===== src/rtl/riscv_bht_if.sv =====
// riscv_bht_if: fetch-lookup and execute-resolution signals of the branch history table
interface riscv_bht_if;
  logic [63:0] i_riscv_bht_fetch_pc;
  logic        o_riscv_bht_pred_taken;
  logic [63:0] o_riscv_bht_pred_target;
  logic        i_riscv_bht_ex_valid;
  logic        i_riscv_bht_ex_stall;
  logic [63:0] i_riscv_bht_ex_pc;
  logic        i_riscv_bht_ex_taken;
  logic [63:0] i_riscv_bht_ex_target;
  logic        i_riscv_bht_ex_pred_taken;
  logic [63:0] i_riscv_bht_ex_pred_target;
  logic        o_riscv_bht_mispredict;
  logic [63:0] o_riscv_bht_redirect_pc;
  modport master (
    output i_riscv_bht_fetch_pc, i_riscv_bht_ex_valid, i_riscv_bht_ex_stall, i_riscv_bht_ex_pc,
           i_riscv_bht_ex_taken, i_riscv_bht_ex_target, i_riscv_bht_ex_pred_taken,
           i_riscv_bht_ex_pred_target,
    input  o_riscv_bht_pred_taken, o_riscv_bht_pred_target, o_riscv_bht_mispredict,
           o_riscv_bht_redirect_pc
  );
  modport slave (
    input  i_riscv_bht_fetch_pc, i_riscv_bht_ex_valid, i_riscv_bht_ex_stall, i_riscv_bht_ex_pc,
           i_riscv_bht_ex_taken, i_riscv_bht_ex_target, i_riscv_bht_ex_pred_taken,
           i_riscv_bht_ex_pred_target,
    output o_riscv_bht_pred_taken, o_riscv_bht_pred_target, o_riscv_bht_mispredict,
           o_riscv_bht_redirect_pc
  );
endinterface


===== src/rtl/riscv_bht.sv =====
// riscv_bht: 2-bit counter branch history table with tagged targets; RISCV_BHT_GSHARE_EN adds gshare counter indexing
module riscv_bht #(
  parameter int ENTRIES = 64,
  parameter int IDX_W   = 6,
  parameter int TAG_W   = 8
) (
  input logic        i_riscv_bht_clk,
  input logic        i_riscv_bht_rstn,
  riscv_bht_if.slave bus
);
  logic [ENTRIES-1:0] valid;
  logic [1:0]         ctr    [ENTRIES];
  logic [TAG_W-1:0]   tag    [ENTRIES];
  logic [63:0]        target [ENTRIES];
  logic [IDX_W-1:0]   ghr, f_idx, f_cidx, e_idx, e_cidx;
  logic [TAG_W-1:0]   f_tag, e_tag;
  logic               f_hit, e_hit, upd, taken, wrong;
  logic [1:0]         e_ctr;
  logic               unused_fetch_bits;

  assign f_idx  = bus.i_riscv_bht_fetch_pc[IDX_W+1:2];
  assign f_tag  = bus.i_riscv_bht_fetch_pc[IDX_W+TAG_W+1:IDX_W+2];
  assign e_idx  = bus.i_riscv_bht_ex_pc[IDX_W+1:2];
  assign e_tag  = bus.i_riscv_bht_ex_pc[IDX_W+TAG_W+1:IDX_W+2];
  assign f_cidx = f_idx ^ ghr;
  assign e_cidx = e_idx ^ ghr;
  assign taken  = bus.i_riscv_bht_ex_taken;
  assign f_hit  = valid[f_idx] && tag[f_idx] == f_tag;
  assign e_hit  = valid[e_idx] && tag[e_idx] == e_tag;
  assign e_ctr  = ctr[e_cidx];
  assign upd    = bus.i_riscv_bht_ex_valid & ~bus.i_riscv_bht_ex_stall & i_riscv_bht_rstn;
  assign wrong  = (bus.i_riscv_bht_ex_pred_taken != taken) |
                  (taken & (bus.i_riscv_bht_ex_pred_target != bus.i_riscv_bht_ex_target));
  assign unused_fetch_bits = ^{bus.i_riscv_bht_fetch_pc[63:IDX_W+TAG_W+2], bus.i_riscv_bht_fetch_pc[1:0]};

`ifdef RISCV_BHT_GSHARE_EN
  // non-speculative global history, shifted once per resolved branch
  always_ff @(posedge i_riscv_bht_clk)
    if (!i_riscv_bht_rstn) ghr <= '0;
    else if (upd) ghr <= {ghr[IDX_W-2:0], taken};
`else
  assign ghr = '0;
`endif

  // fetch prediction and execute redirect, all held at zero during reset
  always_comb begin
    bus.o_riscv_bht_pred_taken  = i_riscv_bht_rstn & f_hit & ctr[f_cidx][1];
    bus.o_riscv_bht_pred_target = (i_riscv_bht_rstn & f_hit) ? target[f_idx] : 64'd0;
    bus.o_riscv_bht_mispredict  = upd & wrong;
    bus.o_riscv_bht_redirect_pc = !(upd & wrong) ? 64'd0 :
                                  taken ? bus.i_riscv_bht_ex_target : bus.i_riscv_bht_ex_pc + 64'd4;
  end

  // valid bits and saturating counters: train on hit, allocate weakly-taken on taken miss
  always_ff @(posedge i_riscv_bht_clk)
    if (!i_riscv_bht_rstn) begin
      valid <= '0;
      for (int i = 0; i < ENTRIES; i++) ctr[i] <= 2'b01;
    end else if (upd) begin
      if (e_hit) ctr[e_cidx] <= taken ? (e_ctr == 2'b11 ? 2'b11 : e_ctr + 2'd1)
                                      : (e_ctr == 2'b00 ? 2'b00 : e_ctr - 2'd1);
      else if (taken) begin
        valid[e_idx] <= 1'b1;
        ctr[e_cidx]  <= 2'b10;
      end
    end

  // tag and target storage is not reset; written only by taken resolutions
  always_ff @(posedge i_riscv_bht_clk)
    if (upd && taken) begin
      if (!e_hit) tag[e_idx] <= e_tag;
      target[e_idx] <= bus.i_riscv_bht_ex_target;
    end
endmodule

===== src/flat_wrapper.sv =====
// flat-port wrapper written by rule: the top's interface ports become plain ports
module riscv_bht_flat 
#(
  parameter int ENTRIES = 64,
  parameter int IDX_W   = 6,
  parameter int TAG_W   = 8
)
  (i_riscv_bht_clk, i_riscv_bht_rstn, bus_i_riscv_bht_fetch_pc, bus_i_riscv_bht_ex_valid, bus_i_riscv_bht_ex_stall, bus_i_riscv_bht_ex_pc, bus_i_riscv_bht_ex_taken, bus_i_riscv_bht_ex_target, bus_i_riscv_bht_ex_pred_taken, bus_i_riscv_bht_ex_pred_target, bus_o_riscv_bht_pred_taken, bus_o_riscv_bht_pred_target, bus_o_riscv_bht_mispredict, bus_o_riscv_bht_redirect_pc);
  riscv_bht_if bus_i ();
  input logic i_riscv_bht_clk;
  input logic i_riscv_bht_rstn;
  input wire logic [$bits(bus_i.i_riscv_bht_fetch_pc)-1:0] bus_i_riscv_bht_fetch_pc;
  input wire logic [$bits(bus_i.i_riscv_bht_ex_valid)-1:0] bus_i_riscv_bht_ex_valid;
  input wire logic [$bits(bus_i.i_riscv_bht_ex_stall)-1:0] bus_i_riscv_bht_ex_stall;
  input wire logic [$bits(bus_i.i_riscv_bht_ex_pc)-1:0] bus_i_riscv_bht_ex_pc;
  input wire logic [$bits(bus_i.i_riscv_bht_ex_taken)-1:0] bus_i_riscv_bht_ex_taken;
  input wire logic [$bits(bus_i.i_riscv_bht_ex_target)-1:0] bus_i_riscv_bht_ex_target;
  input wire logic [$bits(bus_i.i_riscv_bht_ex_pred_taken)-1:0] bus_i_riscv_bht_ex_pred_taken;
  input wire logic [$bits(bus_i.i_riscv_bht_ex_pred_target)-1:0] bus_i_riscv_bht_ex_pred_target;
  output wire logic [$bits(bus_i.o_riscv_bht_pred_taken)-1:0] bus_o_riscv_bht_pred_taken;
  output wire logic [$bits(bus_i.o_riscv_bht_pred_target)-1:0] bus_o_riscv_bht_pred_target;
  output wire logic [$bits(bus_i.o_riscv_bht_mispredict)-1:0] bus_o_riscv_bht_mispredict;
  output wire logic [$bits(bus_i.o_riscv_bht_redirect_pc)-1:0] bus_o_riscv_bht_redirect_pc;
  assign bus_i.i_riscv_bht_fetch_pc = bus_i_riscv_bht_fetch_pc;
  assign bus_i.i_riscv_bht_ex_valid = bus_i_riscv_bht_ex_valid;
  assign bus_i.i_riscv_bht_ex_stall = bus_i_riscv_bht_ex_stall;
  assign bus_i.i_riscv_bht_ex_pc = bus_i_riscv_bht_ex_pc;
  assign bus_i.i_riscv_bht_ex_taken = bus_i_riscv_bht_ex_taken;
  assign bus_i.i_riscv_bht_ex_target = bus_i_riscv_bht_ex_target;
  assign bus_i.i_riscv_bht_ex_pred_taken = bus_i_riscv_bht_ex_pred_taken;
  assign bus_i.i_riscv_bht_ex_pred_target = bus_i_riscv_bht_ex_pred_target;
  assign bus_o_riscv_bht_pred_taken = bus_i.o_riscv_bht_pred_taken;
  assign bus_o_riscv_bht_pred_target = bus_i.o_riscv_bht_pred_target;
  assign bus_o_riscv_bht_mispredict = bus_i.o_riscv_bht_mispredict;
  assign bus_o_riscv_bht_redirect_pc = bus_i.o_riscv_bht_redirect_pc;
  riscv_bht #(.ENTRIES(ENTRIES), .IDX_W(IDX_W), .TAG_W(TAG_W)) u_core (.i_riscv_bht_clk(i_riscv_bht_clk), .i_riscv_bht_rstn(i_riscv_bht_rstn), .bus(bus_i));
endmodule

===== config.mk =====
export PLATFORM = ihp-sg13g2
export DESIGN_NAME = riscv_bht_flat
export DESIGN_NICKNAME = d
export VERILOG_FILES = /design/src/rtl/riscv_bht_if.sv /design/src/rtl/riscv_bht.sv /design/src/flat_wrapper.sv
export SDC_FILE = /design/constraint.sdc
export NUM_CORES = 2
export LEC_CHECK = 0
export BUFFER_PORTS_ARGS = -buffer_cell sg13g2_buf_4
export CAP_MARGIN = 20
export CORE_ASPECT_RATIO = 0.8
export CORE_MARGIN = 20
export CORE_UTILIZATION = 40
export CTS_CLUSTER_DIAMETER = 100
export DETAILED_ROUTE_END_ITERATION = 10
export HOLD_SLACK_MARGIN = 0.15
export RECOVER_POWER = 100
export SLEW_MARGIN = 20
export SYNTH_ARGS = -nofsm -noshare
export SYNTH_HDL_FRONTEND = slang
export SYNTH_MEMORY_MAX_BITS = 65536
export SYNTH_SLANG_ARGS = --single-unit

===== constraint.sdc =====
create_clock -name i_riscv_bht_clk -period 8.3 [get_ports i_riscv_bht_clk]
set_input_delay 1.245 -clock i_riscv_bht_clk [delete_from_list [all_inputs] [get_ports i_riscv_bht_clk]]
set_output_delay 1.245 -clock i_riscv_bht_clk [all_outputs]
set_load 0.02 [all_outputs]

# --- Word level (Yosys, flattened, before mapping) ---
# Memories as Yosys holds them, arrays and structs flattened.
# Index checks and enable logic that the tools add are counted.
word_totals:
  mem_count: 3
  out_inout_bits: 130
  in_bits: 262
  ff_bits: 64
  ram_bits: 4736
  elab_cells: 64
memory_table:
  columns: ["memory", "words", "width", "read_ports", "rd_ports_with_merged_regs", "wr", "line_no", "source"]
  rows:
  - ["u_core.target", 64, 64, 1, 0, 1, "riscv_bht.sv:14", "logic [63:0] target [ENTRIES];"]
  - ["u_core.tag", 64, 8, 2, 0, 1, "riscv_bht.sv:13", "logic [TAG_W-1:0] tag [ENTRIES];"]
  - ["u_core.ctr", 64, 2, 2, 0, 64, "riscv_bht.sv:12", "logic [1:0] ctr [ENTRIES];"]
classes:
  n_eq_ne: 5
  n_bitwise: 11
  n_addsub: 3
  n_reduce_logical: 7
  magnitude_cmp: 3
  muxes: 31
ops:
  columns: ["operator", "n"]
  rows:
  - ["2-to-1 mux 64 bit", 3]
  - ["adder 64 x 3 -> 64 bit (second input constant)", 1]
  - ["!= test 64 bit", 1]
  - ["OR 64 bit", 1]
  - ["2-to-1 mux 1 bit", 19]
  - ["equality test 8 bit", 2]
  - ["less-than comparator 6 x 7 -> 1 bit (second input constant)", 2]
  - ["binary-select mux 1 bit (select 6 bit)", 2]
  - ["2-to-1 mux 2 bit", 5]
  - ["bitwise AND 1 bit", 6]
  - ["demux 1 bit (select 6 bit)", 1]
  - ["greater-or-equal comparator 6 x 1 -> 1 bit (second input constant)", 1]
  - ["2-to-1 mux 6 bit", 1]
  - ["logical AND 1 bit", 4]
  - ["AND reduction 3 bit", 1]
  - ["adder 2 x 1 -> 2 bit (second input constant)", 1]
  - ["equality test 2 bit (second input constant)", 1]
  - ["zero test 2 bit", 1]
  - ["NOT 1 bit", 2]
  - ["OR 1 bit", 2]
  - ["OR reduction 2 bit", 1]
  - ["subtractor 2 x 1 -> 2 bit (second input constant)", 1]
  - ["!= test 1 bit", 1]

# --- Logic depth before layout (Yosys ltp) ---
depth:
  ltp_word: 10
  depth_mapped: 19
  depth_no_buf: 11

# --- Worst setup path after synthesis ---
# No wires, ideal clock.
synth_path:
  path_kind: "input to output"
  startpoint: "input port bus_i_riscv_bht_fetch_pc[4]"
  endpoint: "output port bus_o_riscv_bht_pred_target[28]"
  required_time_ns: 7.055
  path_slack_ns: 3.846
  t_arrival_ns: 3.209
  stages: 13
  path_buffers: 6
  path_cell_list: "buf_2 -> buf_2 -> buf_2 -> mux4_1 -> mux4_1 -> mux4_1 -> xnor2_1 -> nand4_1 -> or4_1 -> buf_1 -> buf_2 -> buf_2 -> nor2_1"
synth_via:
  elab_chain_len: 5
  elab_cells_between_ends: 8
synth_rtl:
  columns: ["element", "line_no", "source"]
  rows:
  - ["start: declaration", "flat_wrapper.sv:12", "input wire logic [$bits(bus_i.i_riscv_bht_fetch_pc)-1:0] bus_i_riscv_bht_fetch_pc;"]
  - ["memory read (64 x 8 bit) / binary-select mux 1 bit (select 6 bit) (equally long branches)", null, null]
  - ["equality test 8 bit / 2-to-1 mux 1 bit (equally long branches)", "riscv_bht.sv:28", "assign f_hit = valid[f_idx] && tag[f_idx] == f_tag;"]
  - ["logical AND 1 bit", "riscv_bht.sv:28", null]
  - ["bitwise AND 1 bit", "riscv_bht.sv:48", "bus.o_riscv_bht_pred_target = (i_riscv_bht_rstn & f_hit) ? target[f_idx] : 64'd0;"]
  - ["2-to-1 mux 64 bit *", "riscv_bht.sv:48", null]
  - ["end: declaration", "flat_wrapper.sv:21", "output wire logic [$bits(bus_i.o_riscv_bht_pred_target)-1:0] bus_o_riscv_bht_pred_target;"]
# Mark *: on every way between the ends. The rest lies on a longest branch, timed or not. The select of a mux whose other input is x is not followed.

# --- Final worst setup path ---
layout_path:
  startpoint: "input port bus_i_riscv_bht_fetch_pc[4]"
  endpoint: "output port bus_o_riscv_bht_pred_target[43]"
# The elaborated chain is that of the path after synthesis.

==> impl_metrics.toml <==
[critical_path]
cp-start-kind = "input pin"
worst-path-buf-inv = 12
required_ps = 7050
worstSetupPathType = "input pin to output port"
worstPathCellList = "buf_1 -> buf_1 -> buf_1 -> buf_1 -> buf_1 -> buf_1 -> buf_1 -> buf_1 -> buf_1 -> buf_1 -> buf_1 -> mux4_1 -> mux4_1 -> mux2_1 -> a21oi_1 -> nor2_1 -> buf_1"
critical-path-top-delay-family = "buffers and inverters"
end_kind = "output port"
crit_arrival_ps = 6020
r2r_cells = 14
path_max_fanout = 8
cpMaxStageDelayCell = "buf_1"
slowest_delay_ps = 420
crit_path_frequent_cell = "buf_1"
path_depth = 17

[sta]
tightest_slew_ps = 1620
setup_ws_ps = 1040
finalSetupTns_ps = 0
fmax_mhz = 138
fin_hold_ws_ps = 281
setup_violations = 0
fin_crit_sh_pct = 87.5
slew_headroom_pct = 35.3
slew_viol_final = 0
min_period_ps = 7260
hold_violations = 0
clock_skew_ps = 16.3
rsz0062_at_grt = "false"
drv_fanout = 7

[logic_synthesis]
synth_area_per_cell_um2 = 27.8
syn_inst = 14900
netlist_area_um2 = 415000
ys_ff_latch = 4800
synth-main-ff-cell = "dfrbpq_1"
synth.distinct_cells = 37
synth_seq_area_share_pct = 56.7
synth_warnings = 1

[die]
taps = 0
fp.dieW_um = 1180
dieArea_um2 = 1120000
ios = 392
core_um2 = 1030000
fp.dieH_um = 951
row_count = 240
start_util_pct = 40.2

[run]
maxCapViolations = 0

[min_path]
whs_path_depth = 2
hold_path_class = "flop to flop"

[drt]
drt-pass1-iter-count = 5
drc = 0
vias = 140000
viasPerCell = 6.53
ant_nets = 0
initialDrtViolationCount = 8203
wirelength_um = 1050000
post_drt_wl_per_cell_um = 48.9

[layout]
syn2layout_area_growth_pct = 18.8
fin_nets = 21600
final.fill_count = 54800
instances_no_fill = 21400
drive_above_1_share_pct = 5.05

[clock_network]
ctsHtreeMaxLevel = 7
postCtsSetupBuffers = 0
insertion_delay_ps = 600
numCtsBuffers = 800
hold_buffers = 0
cts_resized = 0
path_clk_slew_ps = 20
cts.sink_count = 4800
clock_path_buffers = 5
cts_tree = "done"
clockRootBuffer = "buf_16"

[placement]
port_buffers = 341
finalWeightedCongestion = 0.487
place_ws_ps = 1650
dp.cells = 20600
place.detailed.hpwl_um = 790000

[run_status]
status = "finished with violations"
violations = "max-fanout violations"

[power_and_ir_drop]
p_leak_nw = 37200
powerDensity_nw_per_um2 = 116
peakVddDrop_v = 0.00516
power_w = 0.0573

[global_route]
gr-total-overflow = 0
grt_pass1_vias = 148000
grt_max_degree = 17
grt_pass1_wl_um = 1430000
grt_usage_pct = 11.6
antenna_found_initial = 58
-- routing by layer --
metal	routed length, um	GRT usage, %	up-vias
Metal2	501000	25.4	67800
Metal4	29700	0.298	130
Metal1	-	-	68800
Metal3	514000	20.9	3010
Metal5	3030	0.0919	-
-- synth_stat cells, types with 3 or more instances --
master,n,share of area [%]
nand4_1,72,0.19
a221oi_1,62,0.22
a22oi_1,140,0.37
nand2_1,346,0.61
a21oi_1,244,0.53
buf_16,12,0.13
buf_4,123,0.43
o21ai_1,271,0.59
xnor2_1,79,0.28
nor2b_1,59,0.13
nor4_1,12,0.031
buf_1,1209,2.1
nand2b_1,162,0.35
nor3_2,3,0.012
dfrbpq_1,4800,57
xor2_1,39,0.14
or3_1,5,0.015
nor2_1,228,0.40
mux4_1,1569,14
nor3_1,26,0.057
nand3_1,59,0.13
buf_2,411,0.90
and4_1,11,0.038
inv_1,94,0.12
a21o_1,10,0.031
and3_1,10,0.031
buf_8,34,0.19
and2_1,107,0.23
or2_1,13,0.028
mux2_1,4713,21
-- layout by cell type, fill, tap and decap left out, types with 60 or more instances in the layout --
| cell | count |
|---|---|
| dfrbpq_1 | 4800 |
| tiehi | 4800 |
| mux2_1 | 4713 |
| buf_1 | 2384 |
| mux4_1 | 1569 |
| buf_16 | 840 |
| nand2_1 | 347 |
| o21ai_1 | 271 |
| a21oi_1 | 244 |
| nor2_1 | 228 |
| buf_4 | 222 |
| nand2b_1 | 162 |
| a22oi_1 | 140 |
| and2_1 | 107 |
| inv_1 | 94 |
| xnor2_1 | 79 |
| nand4_1 | 72 |
| a221oi_1 | 62 |
| nor2b_1 | 60 |
-- stage by stage --
step	utilization (%)	cell area, um^2
after floorplan	-	450000
final	47.7	493000
after global placement	44.1	456000
after CTS	47.8	494000
after global routing	47.7	493000
after detailed placement	44.1	456000
-- worst register-to-register path: cells and delay by family, from the launching register on --
kind / cells / stage delay (ps)
muxes: 2 / 280
and+or+nand+nor: 3 / 650
AOI/OAI and AO/OA: 5 / 1370
DFF: 1 / 190
buffers and inverters: 3 / 770
xor gates and xnor gates: 1 / 140
-- cell families (layout without fill, tap and decap cells) --
family	after synthesis	after routing	share of synthesized area [%]
xor gates and xnor gates	118	118	0.413
other	1	4826	0.00175
buffers and inverters	1883	3553	3.89
muxes	6282	6282	35.0
DFF	4800	4800	56.7
AOI/OAI and AO/OA	727	727	1.74
and+or+nand+nor	1119	1119	2.27
-- path summary, 6_finish.rpt --
check / from / slack (ps) / endpoint
worst max-delay path: bus_i_riscv_bht_fetch_pc[4] / 1040 / bus_o_riscv_bht_pred_target[43]
worst min-delay path: u_core.target[44][46] / 280 / u_core.target[44][46]
worst max register to register: u_core.tag[47][0] / 4760 / u_core.ctr[27][0]
worst min register to register: u_core.target[44][46] / 280 / u_core.target[44][46]
-- final cells by class --
cell class,count,area (um^2),area share (%)
antenna,26,142,0.0287
clock buffer,843,38200,7.74
inverter,94,512,0.104
multi-input combinational,8246,164000,33.2
sequential,4800,235000,47.7
tie,4800,34800,7.07
timing repair buffer,2616,20600,4.18
-- registers in the layout (all words and copies together), names as in the netlist --
name,flops
u_core.target,4096
u_core.tag,512
u_core.valid,64
u_core.ctr,128
-- power by group --
group / switching (W) / total [W] / internal, W
registers: 0.000219 / 0.0323 / 0.0321
clock network: 0.00747 / 0.0223 / 0.0147
logic: 0.00133 / 0.00272 / 0.00139
total: 0.00902 / 0.0573 / 0.0482
Power figures use the tool's default switching activity.
